$ cat config.mk
export PLATFORM = asap7
export DESIGN_NAME = pu_window_sequencer
export DESIGN_NICKNAME = d
export VERILOG_FILES = /design/src/rtl/pu_window_sequencer.sv
export SDC_FILE = /design/constraint.sdc
export NUM_CORES = 1
export LEC_CHECK = 0
export BUFFER_PORTS_ARGS = -buffer_cell BUFx2_ASAP7_75t_R
export CORE_ASPECT_RATIO = 0.8
export CORE_MARGIN = 1
export CORE_UTILIZATION = 50
export CORNER = TC
export CTS_BUF_LIST = BUFx8_ASAP7_75t_R
export DETAILED_ROUTE_END_ITERATION = 10
export PLACE_DENSITY = 0.9
export SYNTH_ARGS = -nofsm -noshare
export SYNTH_HDL_FRONTEND = slang
export SYNTH_SLANG_ARGS = --single-unit
$ cat constraint.sdc
# times in ps, capacitances in fF
create_clock -name clk -period 210 [get_ports clk]
set_input_delay 10.5 -clock clk [delete_from_list [all_inputs] [get_ports clk]]
set_output_delay 10.5 -clock clk [all_outputs]
set_load 3 [all_outputs]
$ cat src/rtl/pu_window_sequencer.sv
// Window/weight feeder for the PU MAC stage: collects 4 activations, holds them
// stable for the PU latency, then offers the captured PU result on a valid/ready port.
// Optional build macro SLIDE_WINDOW_EN: stride-1 overlapping windows instead of stride-4.
module pu_window_sequencer #(
  parameter int unsigned DW  = 5,
  parameter int unsigned LAT = 2
) (
  input  logic          clk,
  input  logic          rst,
  input  logic          in_valid,
  input  logic [DW-1:0] in_data,
  output logic          in_ready,
  input  logic          w_load,
  input  logic [1:0]    w_idx,
  input  logic [DW-1:0] w_data,
  output logic [DW-1:0] a1,
  output logic [DW-1:0] a2,
  output logic [DW-1:0] a3,
  output logic [DW-1:0] a4,
  output logic [DW-1:0] w1,
  output logic [DW-1:0] w2,
  output logic [DW-1:0] w3,
  output logic [DW-1:0] w4,
  input  logic [DW-1:0] pu_out,
  output logic          res_valid,
  output logic [DW-1:0] res_data,
  input  logic          res_ready,
  output logic          busy
);

  localparam int unsigned LCW = (LAT < 1) ? 1 : $clog2(LAT + 1);
  localparam logic [LCW-1:0] LAT_LAST = LCW'(LAT);

`ifdef SLIDE_WINDOW_EN
  localparam logic [2:0] FILL_RELOAD = 3'd3;
`else
  localparam logic [2:0] FILL_RELOAD = 3'd0;
`endif

  typedef enum logic [1:0] {FILL, RUN, DONE} state_t;

  state_t         state_q, state_d;
  logic [2:0]     fill_cnt;
  logic [LCW-1:0] lat_cnt;
  logic           accept, fire, lat_done, handshake;

  assign accept    = (state_q == FILL) && in_valid;
  assign fire      = accept && (fill_cnt == 3'd3);
  assign lat_done  = (state_q == RUN) && (lat_cnt == LAT_LAST);
  assign handshake = (state_q == DONE) && res_valid && res_ready;

  always_ff @(posedge clk or negedge rst) begin
    if (!rst) state_q <= FILL;
    else      state_q <= state_d;
  end

  always_comb begin
    state_d = state_q;
    case (state_q)
      FILL:    if (fire)      state_d = RUN;
      RUN:     if (lat_done)  state_d = DONE;
      DONE:    if (handshake) state_d = FILL;
      default:                state_d = FILL;
    endcase
  end

  always_comb begin
    in_ready = (state_q == FILL);
    busy     = (state_q != FILL);
  end

  always_ff @(posedge clk or negedge rst) begin
    if (!rst) begin
      fill_cnt  <= '0;
      lat_cnt   <= '0;
      a1        <= '0;
      a2        <= '0;
      a3        <= '0;
      a4        <= '0;
      w1        <= '0;
      w2        <= '0;
      w3        <= '0;
      w4        <= '0;
      res_data  <= '0;
      res_valid <= 1'b0;
    end else begin
      if (accept) begin
        a1       <= a2;
        a2       <= a3;
        a3       <= a4;
        a4       <= in_data;
        fill_cnt <= (fill_cnt == 3'd4) ? 3'd4 : fill_cnt + 3'd1;
      end
      // Weight writes only in FILL so the PU inputs stay frozen through RUN/DONE.
      if ((state_q == FILL) && w_load) begin
        case (w_idx)
          2'd0: w1 <= w_data;
          2'd1: w2 <= w_data;
          2'd2: w3 <= w_data;
          2'd3: w4 <= w_data;
          default: ;
        endcase
      end
      if (fire)
        lat_cnt <= '0;
      else if ((state_q == RUN) && !lat_done)
        lat_cnt <= lat_cnt + LCW'(1);
      if (lat_done) begin
        res_data  <= pu_out;
        res_valid <= 1'b1;
      end
      if (handshake) begin
        res_valid <= 1'b0;
        fill_cnt  <= FILL_RELOAD;
      end
    end
  end

endmodule

* After elaboration in Yosys (flattened, before gate mapping)
Cells that the tools add are included.
Storage, ports and cells: bits in registers 53, latch bits 0, bits in writable memories 0, memory bits (read-only) 0, output and inout port bits 48, memories 0
Cells by class: $add $sub $neg 2, multiply operators 0, div/mod/pow operators 0, $lt $le $gt $ge 0, equal/unequal tests 11, shifts and indexed selects 0, muxes and demuxes 11, bitwise operators 0, reductions and logical operators 19
Operator list (number):
- 2-bit 2-to-1 mux | 5
- 3-bit 2-to-1 mux | 3
- 2-bit == test (second input constant) | 4
- 2-bit AND reduction | 4
- 2-bit nonzero test | 4
- 1-bit logical AND | 7
- 2-bit one-hot mux with 3 select lines | 1
- 2-bit by 1-bit == test with 1-bit output (second input constant) | 2
- 2-bit logical NOT | 2
- 2-bit inequality test (second input constant) | 2
- 3-bit by 1-bit adder with 3-bit output (second input constant) | 1
- 3-bit by 2-bit == test with 1-bit output (second input constant) | 1
- 3-bit == test (second input constant) | 1
- 3-bit AND reduction | 1
- 2-bit by 1-bit adder with 2-bit output (second input constant) | 1
- 1-bit 2-to-1 mux | 2
- 2-bit by 1-bit inequality test with 1-bit output (second input constant) | 1
- 1-bit logical NOT | 1

* Longest topological paths before layout
Gate-level depths: netlist of run 1.
depth in word-level cells 6, gate-level depth with buffers 5, depth with buffers taken out 3

* Worst setup path before layout of run 1
Ideal clock, no wire load.
kind register to register, start register state_q[0], end register w1[0], arrival 187.3 ps, slack 3.8 ps, stages on the path, launching flop included 5, buffers on the path 1, period minus slack after synthesis 206.2 ps, cell sequence DFFASRHQNx1 BUFx4f AND3x4 AND3x1 OA21x2
Between the ends: word-level cells in the longest chain between the ends 3
Ends and longest elaborated chain:
- start, declared | line 42 | state_t state_q, state_d;
- start signal, assigned | line 54 | else state_q <= state_d;
- 2-bit logical NOT | line 95 | if ((state_q == FILL) && w_load) begin
- 1-bit logical AND | line 95
- 2-bit AND reduction (no source line)
- end signal, assigned | line 97 | 2'd0: w1 <= w_data;
- end, declared | line 20 | output logic [DW-1:0] w1,
No other way between the ends. A chain may end at the register's enable or synchronous reset.

* Worst setup path after layout of run 1
start register state_q[1], end output in_ready
Between the ends: word-level cells in the longest chain between the ends 1
Ends and longest elaborated chain:
- 2-bit logical NOT | line 68 | in_ready = (state_q == FILL);
- end, declared | line 12 | output logic in_ready,
No other way between the ends.

==> impl_metrics.csv, run 1 <==
group,metric,value,unit
place,dp_cells,418,
routing,wl_m4,77,µm
timing,slew_headroom,0.718,
power,irDropWorstVdd,0.0104,V
timing,post-route-min-period,213,ps
synthesis,synth_seq_cells,53,
routing,ant_nets,0,
min_path,hp-class,"input pin to flop",
global_routing,use_m4,0.0330,
timing,fin_hold_ws,2.47,ps
routing,vias,2705,
critical_path,cp_max_fo,8,
timing,drv_slew,0,
critical_path,cp_num_buf_inv,4,
final_layout,fillers,334,
critical_path,rrSetupSlack,-2,ps
power,cellPowerDensity,33600,nW/µm²
routing,drt_drc_violations_left,0,
routing,post_drt_via_cell_ratio,6.05,
floorplanning,start_util,0.526,
power,switching_power,640,µW
power,sequentialPowerShare,0.360,
synthesis,ys_types,27,
final_layout,final_cells,447,
timing,hold_viol_final,0,
place,hpwl,553,µm
power,power,1.65,mW
critical_path,end_kind,"primary output",
timing,max_freq,4690,MHz
power,internal_power,1.01,mW
critical_path,crit_chain,"BUFx6f -> BUFx12f -> NAND2x2 -> INVx1 -> BUFx3",
min_path,hold_depth,3,
final_layout,drive_gt1_frac,0.384,
timing,worstMarginPinSlew,90.2,ps
final_layout,regArea,20.1,µm²
critical_path,cp.required,200,ps
timing,fin_crit_sh,1.02,
floorplanning,row_count,27,
routing,wl_m2,260,µm
floorplanning,core,68.9,µm²
outcome,status,"finished with violations",
floorplanning,fp.dieH,9.61,µm
critical_path,worst-setup-path-type,"flop to primary output",
critical_path,critPathTopFamily,"buffers and inverters",
global_routing,grt_use_m2,0.170,
global_routing,overflow,0,
place,io_buffer_count,69,
timing,rsz0062_at_grt,"yes",
clock_tree,h-tree-depth,2,
clock_tree,root_buffer,"BUFx8",
synthesis,ys_seq_area_frac,0.555,
global_routing,track_usage,0.0828,
clock_tree,cts.sinks,53,
synthesis,synth_area_per_cell,0.149,µm²
floorplanning,dieArea,111,µm²
place,globalplace.congestion,0.557,
routing,wl_per_cell,1.68,µm
final_layout,finish.utilization,0.713,
clock_tree,cts_made_buffers,5,
final_layout,areaGrowthSynthToFinish,35.5,%
routing,first_pass_iters,4,
outcome,violations,"setup timing",
critical_path,worstPathArrival,203,ps
clock_tree,clk_pin_slew,19,ps
final_layout,multi_input_area,13.1,µm²
timing,tns,-7.40,ps
timing,finClkSkew,3.25,ps
synthesis,ys.flop_type,"DFFASRHQNx1",
critical_path,crit_cells,5,
synthesis,synthesis.area,36.2,µm²
critical_path,r2r_cells,5,
routing,drt_iter0_markers,66,
final_layout,fin_nets,414,
critical_path,max_stage_delay,67,ps
synthesis,synthArstFlopShare,1.00,
power,pwr-share-clk,0.113,
global_routing,grt_busiest_layer,"M3",
power,swShare,0.388,
clock_tree,cts_tree,"done",
synthesis,syn_inst,243,
power,leakagePower,34.0,nW
timing,setup_viol_count_final,5,
clock_tree,clkLatencyLatePin,50,ps
final_layout,layout_common_cells,"BUFx2 (80), INVx1 (54), DFFASRHQNx1 (53), TIEHIx1 (53), AO21x1 (26)",
clock_tree,cts.path.max_buffers,2,
final_layout,antenna_cells,0,
floorplanning,io_pins,70,
final_layout,final_common_cell,"BUFx2",
timing,fin_ws,-3.29,ps
flow_run,maxCapViolCount,0,
global_routing,m3_usage,0.175,
routing,totalWireLength,750,µm
critical_path,startpoint_type,"flop",
global_routing,grt_pass1_vias,2516,
synthesis,yosysWarnings,1,
floorplanning,die_w,11.5,µm
global_routing,grt_max_degree,54,
critical_path,crit_slowest_cell,"DFFASRHQNx1",
global_routing,grt_pass1_wl,1190,µm
routing,m3_length,377,µm
power,pwr-share-comb,0.527,
-- cells by family (layout without fill, tap and decap cells) --
group / count (synthesis) / in the layout / share of synthesized area
buffers and inverters: 65 / 163 / 0.0938
AOI/OAI and AO/OA: 62 / 62 / 0.173
and+or+nand+nor: 62 / 62 / 0.178
DFF: 53 / 53 / 0.555
other: 1 / 53 / 0.00121
-- sequential cells by signal, indices dropped and copies added (netlist names) --
register   cells
lat_cnt        2
res_data       5
a2             5
res_valid      1
w4             5
fill_cnt       3
a1             5
w2             5
a3             5
w3             5
a4             5
state_q        2
w1             5
-- synthesized netlist by cell type, types with 4 or more instances --
library cell | number | share of area
BUFx3 | 4 | 0.0097
AND4x1 | 7 | 0.020
NAND2x1 | 17 | 0.041
OR4x1 | 9 | 0.025
AND5x1 | 5 | 0.016
AOI21x1 | 8 | 0.026
NOR2x1 | 7 | 0.017
AND2x2 | 5 | 0.012
AO21x1 | 26 | 0.063
OA21x2 | 23 | 0.065
DFFASRHQNx1 | 53 | 0.55
INVx1 | 54 | 0.065
-- metal layers --
| layer | share of wire | vias to the layer above |
|---|---|---|
| M1 | - | 1031 |
| M5 | 0.047 | 0 |
| M2 | 0.35 | 1443 |
| M7 | 0 | - |
| M4 | 0.10 | 41 |
| M3 | 0.50 | 190 |
| M6 | 0 | 0 |
-- area by class of cell --
class | count | area share
Timing Repair Buffer | 100 | 0.173
Multi-Input combinational cell | 124 | 0.267
Clock inverter | 3 | 0.00445
Tap cell | 54 | 0.0321
Sequential cell | 53 | 0.409
Inverter | 55 | 0.0496
Clock buffer | 5 | 0.0178
Tie cell | 53 | 0.0472
-- worst register-to-register path, delay by kind of cell (launching register included) --
kind	cells	stage delay, ps
AO/OA/AOI/OAI	1	23
flip-flops	1	65
AND/OR/NAND/NOR	2	64
buffers and inverters	2	44
-- power groups by stage --
stage	logic, mW	registers [mW]	clock network (mW)
3_5_place_dp	0.787	0.603	0
6_report	0.869	0.593	0.187
3_3_place_gp	0.775	0.598	0
2_1_floorplan	0.568	0.596	0
5_1_grt	0.905	0.602	0.197
4_1_cts	0.833	0.595	0.188
-- through the flow --
stage                     cell area [µm²]  setup WS, ps
after floorplan                      38.5          3.82
after detailed placement             45.3          3.94
after global routing                 49.1         -8.20
after global placement               45.3          7.55
after CTS                            48.2         -3.23
final                                49.1         -3.29
-- path summary, 6_finish.rpt --
check                           startpoint           to
max in group asynchronous              rst        a4[0]
worst max-delay path            state_q[1]     in_ready
worst min register to register       a4[2]        a3[2]
min in group asynchronous              rst        a1[2]
worst min-delay path             pu_out[4]  res_data[4]
worst max register to register  state_q[1]        w1[4]
-- what timing repair did --
action,CTS,global route
endpoints found under the hold margin,69,0
hold buffers,12,0
resized for setup,13,3
pin swaps,2,6
setup endpoints to repair,2,45
setup buffers,2,6
gates cloned,0,1
Note: power is estimated with default switching activity, not from simulation.
==> run 2: changes to the inputs <==
CORE_MARGIN = default   (was 1)
RECOVER_POWER = 50   (was default)
==> run 2 against run 1 <==
Against the previous run:
- the run still ends with setup timing unresolved
- largest cell class unchanged
- worst setup slack stayed put
- die area is the same
- routed wire length stayed put
- total power hardly changed
==> impl_metrics.csv, run 2 (same netlist as run 1, synthesis figures left out) <==
group,metric,value,unit
outcome,status,"finished with violations",
outcome,violations,"setup timing",
clock_tree,cts_tree,"done",
clock_tree,clkLatencyLatePin,50,ps
min_path,hp-start,"pu_out[4]",
place,dp_slack,3.94,ps
final_layout,fin_area,49.0,µm²
critical_path,startpoint_type,"flop",
floorplanning,die_w,11.5,µm
routing,wl_per_cell,1.68,µm
critical_path,worstPathArrival,203,ps
critical_path,worst-setup-path-type,"flop to primary output",
clock_tree,clk_pin_slew,19,ps
final_layout,fin_nets,414,
routing,post_drt_via_cell_ratio,6.05,
floorplanning,start_util,0.526,
timing,hold_viol_final,0,
critical_path,cp_num_buf_inv,4,
timing,tns,-7.40,ps
clock_tree,cts_made_buffers,5,
flow_run,maxCapViolCount,0,
routing,drt_drc_violations_left,0,
timing,slew_headroom,0.286,
routing,drt_iter0_markers,66,
timing,setup_viol_count_final,5,
global_routing,grt_max_degree,54,
critical_path,crit_chain,"BUFx6f -> BUFx12f -> NAND2x2 -> INVx1 -> BUFx3",
floorplanning,fp.dieH,9.61,µm
timing,max_freq,4690,MHz
place,io_buffer_count,69,
clock_tree,h-tree-depth,2,
floorplanning,dieArea,111,µm²
routing,vias,2705,
critical_path,max_stage_delay,67,ps
power,irDropWorstVdd,0.0104,V
routing,totalWireLength,750,µm
floorplanning,core,68.9,µm²
power,cellPowerDensity,33600,nW/µm²
critical_path,cp.required,200,ps
critical_path,r2r_cells,5,
min_path,hp-class,"input pin to flop",
min_path,hold_depth,3,
clock_tree,cts.sinks,53,
timing,fin_crit_sh,1.02,
timing,fin_ws,-3.29,ps
critical_path,r2r_start,"state_q[1]",
routing,first_pass_iters,4,
global_routing,grt_pass1_wl,1190,µm
final_layout,final_common_cell,"BUFx2",
power,power,1.65,mW
timing,drv_slew,0,
floorplanning,row_count,27,
timing,finClkSkew,3.25,ps
global_routing,overflow,0,
critical_path,reg2reg_to,"w1[4]",
critical_path,critPathTopFamily,"buffers and inverters",
place,globalplace.congestion,0.557,
final_layout,areaGrowthSynthToFinish,35.3,%
timing,rsz0062_at_grt,"yes",
floorplanning,io_pins,70,
final_layout,antenna_cells,0,
timing,worstMarginPinSlew,228,ps
global_routing,grt_pass1_vias,2516,
clock_tree,root_buffer,"BUFx8",
critical_path,rrSetupSlack,-2,ps
final_layout,layout_common_cells,"BUFx2 (81), INVx1 (54), DFFASRHQNx1 (53), TIEHIx1 (53), AO21x1 (26)",
place,hpwl,553,µm
min_path,holdPathEnd,"res_data[4]",
global_routing,track_usage,0.0828,
critical_path,end_kind,"primary output",
timing,post-route-min-period,213,ps
critical_path,crit_slowest_cell,"DFFASRHQNx1",
critical_path,cp_max_fo,8,
power,leakagePower,33.9,nW
routing,ant_nets,0,
clock_tree,cts.path.max_buffers,2,
final_layout,drive_gt1_frac,0.384,
place,placed_area,45.3,µm²
==> run 2: worst reg2reg max path, delay by kind of cell (launching register included) <==
| kind | cells | stage delay (ps) |
|---|---|---|
| buf+inv | 2 | 44 |
| simple gates | 2 | 64 |
| compound gates | 1 | 23 |
| flops | 1 | 65 |
==> run 2: area by class of cell <==
| class | count | area [µm²] |
|---|---|---|
| Inverter | 55 | 2.43 |
| Tap cell | 54 | 1.57 |
| Clock inverter | 3 | 0.219 |
| Sequential cell | 53 | 20.1 |
| Clock buffer | 5 | 0.875 |
| Fill cell | 334 | 19.9 |
| Tie cell | 53 | 2.32 |
| Multi-Input combinational cell | 124 | 13.1 |
| Timing Repair Buffer | 100 | 8.40 |
==> run 2: where the power goes <==
part	internal [mW]	switching, mW	total (mW)	leakage, nW
clock network	0.0875	0.0993	0.187	1.42
logic	0.414	0.454	0.868	23.1
registers	0.507	0.0869	0.594	9.35
==> run 2: how the worst max path moves through the flow <==
stage          startpoint  endpoint  slack (ps)  depth (start not counted)
2_1_floorplan  state_q[0]     w1[0]           4                          4
3_3_place_gp   state_q[0]     w1[3]           8                          4
3_5_place_dp   state_q[0]     w1[0]           4                          4
4_1_cts        state_q[1]  in_ready          -3                          5
5_1_grt        state_q[1]  in_ready          -8                          5
6_report       state_q[1]  in_ready          -3                          5
==> run 2: what timing repair did <==
action,CTS,global route
endpoints found under the hold margin,69,0
setup buffers,2,6
gates resized for setup,13,3
cloned,0,1
setup endpoints to repair,2,45
pin swaps,2,6
hold buffers,12,0
==> run 2: per-stage QoR <==
step	util	hold WS (ps)	cells
final	0.712	2.47	447
after global placement	0.658	37.2	418
after CTS	0.700	2.13	440
after floorplan	-	-10.7	295
after detailed placement	0.658	37.8	418
after global routing	0.712	1.52	447
==> run 2: per-layer routing <==
metal,routed length [µm],vias to the layer above,track usage
M1,-,1031,-
M2,260,1443,0.170
M3,377,190,0.175
M4,77,41,0.0330
M5,35,0,0.0255
M6,0,0,0
M7,0,-,0
==> run 3: changes to the inputs <==
BUFFER_PORTS_ARGS = default   (was -buffer_cell BUFx2_ASAP7_75t_R)
DONT_BUFFER_PORTS = 1   (was default)
GPL_ROUTABILITY_DRIVEN = 0   (was default)
PLACE_DENSITY = 0.81   (was 0.9)
==> run 3 against run 2 <==
Against the previous run:
- the flow still finishes with violations (setup timing)
- worst setup slack gained 2.3 ps
- routed wire length shrank 5.3%
- sequential cell count is the same
- die area is the same
==> impl_metrics.csv, run 3 (same netlist as run 1, synthesis figures left out) <==
group,metric,value,unit
critical_path,r2r_start,"state_q[1]",
clock_tree,cts.path.max_buffers,2,
final_layout,finish.utilization,0.644,
timing,rsz0062_at_grt,"yes",
routing,vias,2485,
place,hpwl,510,µm
place,io_buffer_count,0,
critical_path,end_kind,"flop",
final_layout,final_common_cell,"INVx1",
final_layout,final_cells,395,
timing,tns,-2.82,ps
final_layout,areaGrowthSynthToFinish,22.5,%
routing,first_pass_iters,4,
global_routing,grt_busiest_layer,"M2",
final_layout,fillers,370,
final_layout,regArea,20.1,µm²
global_routing,use_m4,0.0326,
global_routing,grt_max_degree,54,
clock_tree,clkLatencyLatePin,50,ps
final_layout,antenna_cells,0,
routing,post_drt_via_cell_ratio,6.29,
floorplanning,fp.dieH,9.61,µm
critical_path,cp.required,242,ps
floorplanning,core,68.9,µm²
timing,fin_ws,-0.988,ps
global_routing,grt_use_m2,0.169,
power,power,1.47,mW
clock_tree,cts_made_buffers,5,
timing,slew_headroom,0.278,
final_layout,fin_area,44.4,µm²
final_layout,drive_gt1_frac,0.287,
power,leakagePower,28.3,nW
timing,fin_hold_ws,0.971,ps
min_path,hp-class,"input pin to flop",
floorplanning,dieArea,111,µm²
floorplanning,io_pins,70,
timing,finClkSkew,3.61,ps
final_layout,fin_nets,362,
global_routing,grt_pass1_wl,1140,µm
min_path,hold_depth,3,
timing,drv_slew,0,
global_routing,overflow,0,
critical_path,rrSetupSlack,-1,ps
min_path,holdPathEnd,"res_data[2]",
clock_tree,clk_pin_slew,20,ps
floorplanning,row_count,27,
timing,post-route-min-period,211,ps
flow_run,maxCapViolCount,0,
timing,fin_crit_sh,1.00,
timing,worstMarginPinSlew,231,ps
routing,drt_iter0_markers,73,
clock_tree,cts_tree,"done",
critical_path,startpoint_type,"flop",
routing,totalWireLength,710,µm
outcome,violations,"setup timing",
place,dp_slack,1.72,ps
floorplanning,start_util,0.526,
critical_path,worstPathArrival,243,ps
final_layout,layout_common_cells,"INVx1 (54), DFFASRHQNx1 (53), TIEHIx1 (53)",
routing,wl_per_cell,1.80,µm
timing,setup_viol_count_final,5,
critical_path,cp_max_fo,6,
final_layout,multi_input_area,12.9,µm²
min_path,hp-start,"pu_out[2]",
clock_tree,root_buffer,"BUFx8",
global_routing,track_usage,0.0816,
global_routing,grt_pass1_vias,2389,
global_routing,m3_usage,0.167,
power,irDropWorstVdd,0.00889,V
place,dp_cells,350,
timing,max_freq,4740,MHz
critical_path,reg2reg_to,"w2[0]",
floorplanning,die_w,11.5,µm
outcome,status,"finished with violations",
routing,drt_drc_violations_left,0,
critical_path,worst-setup-path-type,"flop to flop",
clock_tree,cts.sinks,53,
routing,ant_nets,0,
clock_tree,h-tree-depth,2,
power,cellPowerDensity,33000,nW/µm²
place,placed_area,40.2,µm²
timing,hold_viol_final,0,
critical_path,r2r_cells,4,
-- run 3: what timing repair did --
action                                  in CTS  in global routing
hold endpoints to repair                    83                  1
endpoints found under the setup margin       6                 25
pin swaps                                    0                  2
resized for setup                            2                  4
hold buffers                                31                  1
setup buffers                                0                  5
-- run 3: worst max-delay path by stage --
stage                from           to  slack, ps
6_report       state_q[1]        w2[0]         -1
5_1_grt        state_q[1]        w2[1]         -5
4_1_cts        state_q[1]         busy         -1
3_5_place_dp   state_q[1]  res_data[0]          2
3_3_place_gp   state_q[1]        w1[4]          5
2_1_floorplan  state_q[0]        w1[0]          4
-- run 3: where the power goes --
group | internal [mW] | switching, mW
Combinational | 0.282 | 0.406
Clock | 0.0867 | 0.0976
Sequential | 0.507 | 0.0882
-- run 3: layer usage --
layer  vias up  wire length [µm]
M6           0                 0
M4          52                82
M2        1340               237
M5           0                47
M7           -                 0
M3         166               342
M1         927                 -
-- run 3: layout make-up --
class | count | area share
multi-input cells | 124 | 0.290
repair buffers | 48 | 0.0906
well taps | 54 | 0.0355
clock buffers | 5 | 0.0197
clock inverters | 3 | 0.00460
tie cells | 53 | 0.0522
inverters | 55 | 0.0545
flip-flops and latches | 53 | 0.453
-- run 3: critical path, cell delays in order, from the launching register on --
cell and delay (ps):
DFFASRHQNx1 72, BUFx3 31, NAND3x1 30, OR3x1 35
AO21x1 24
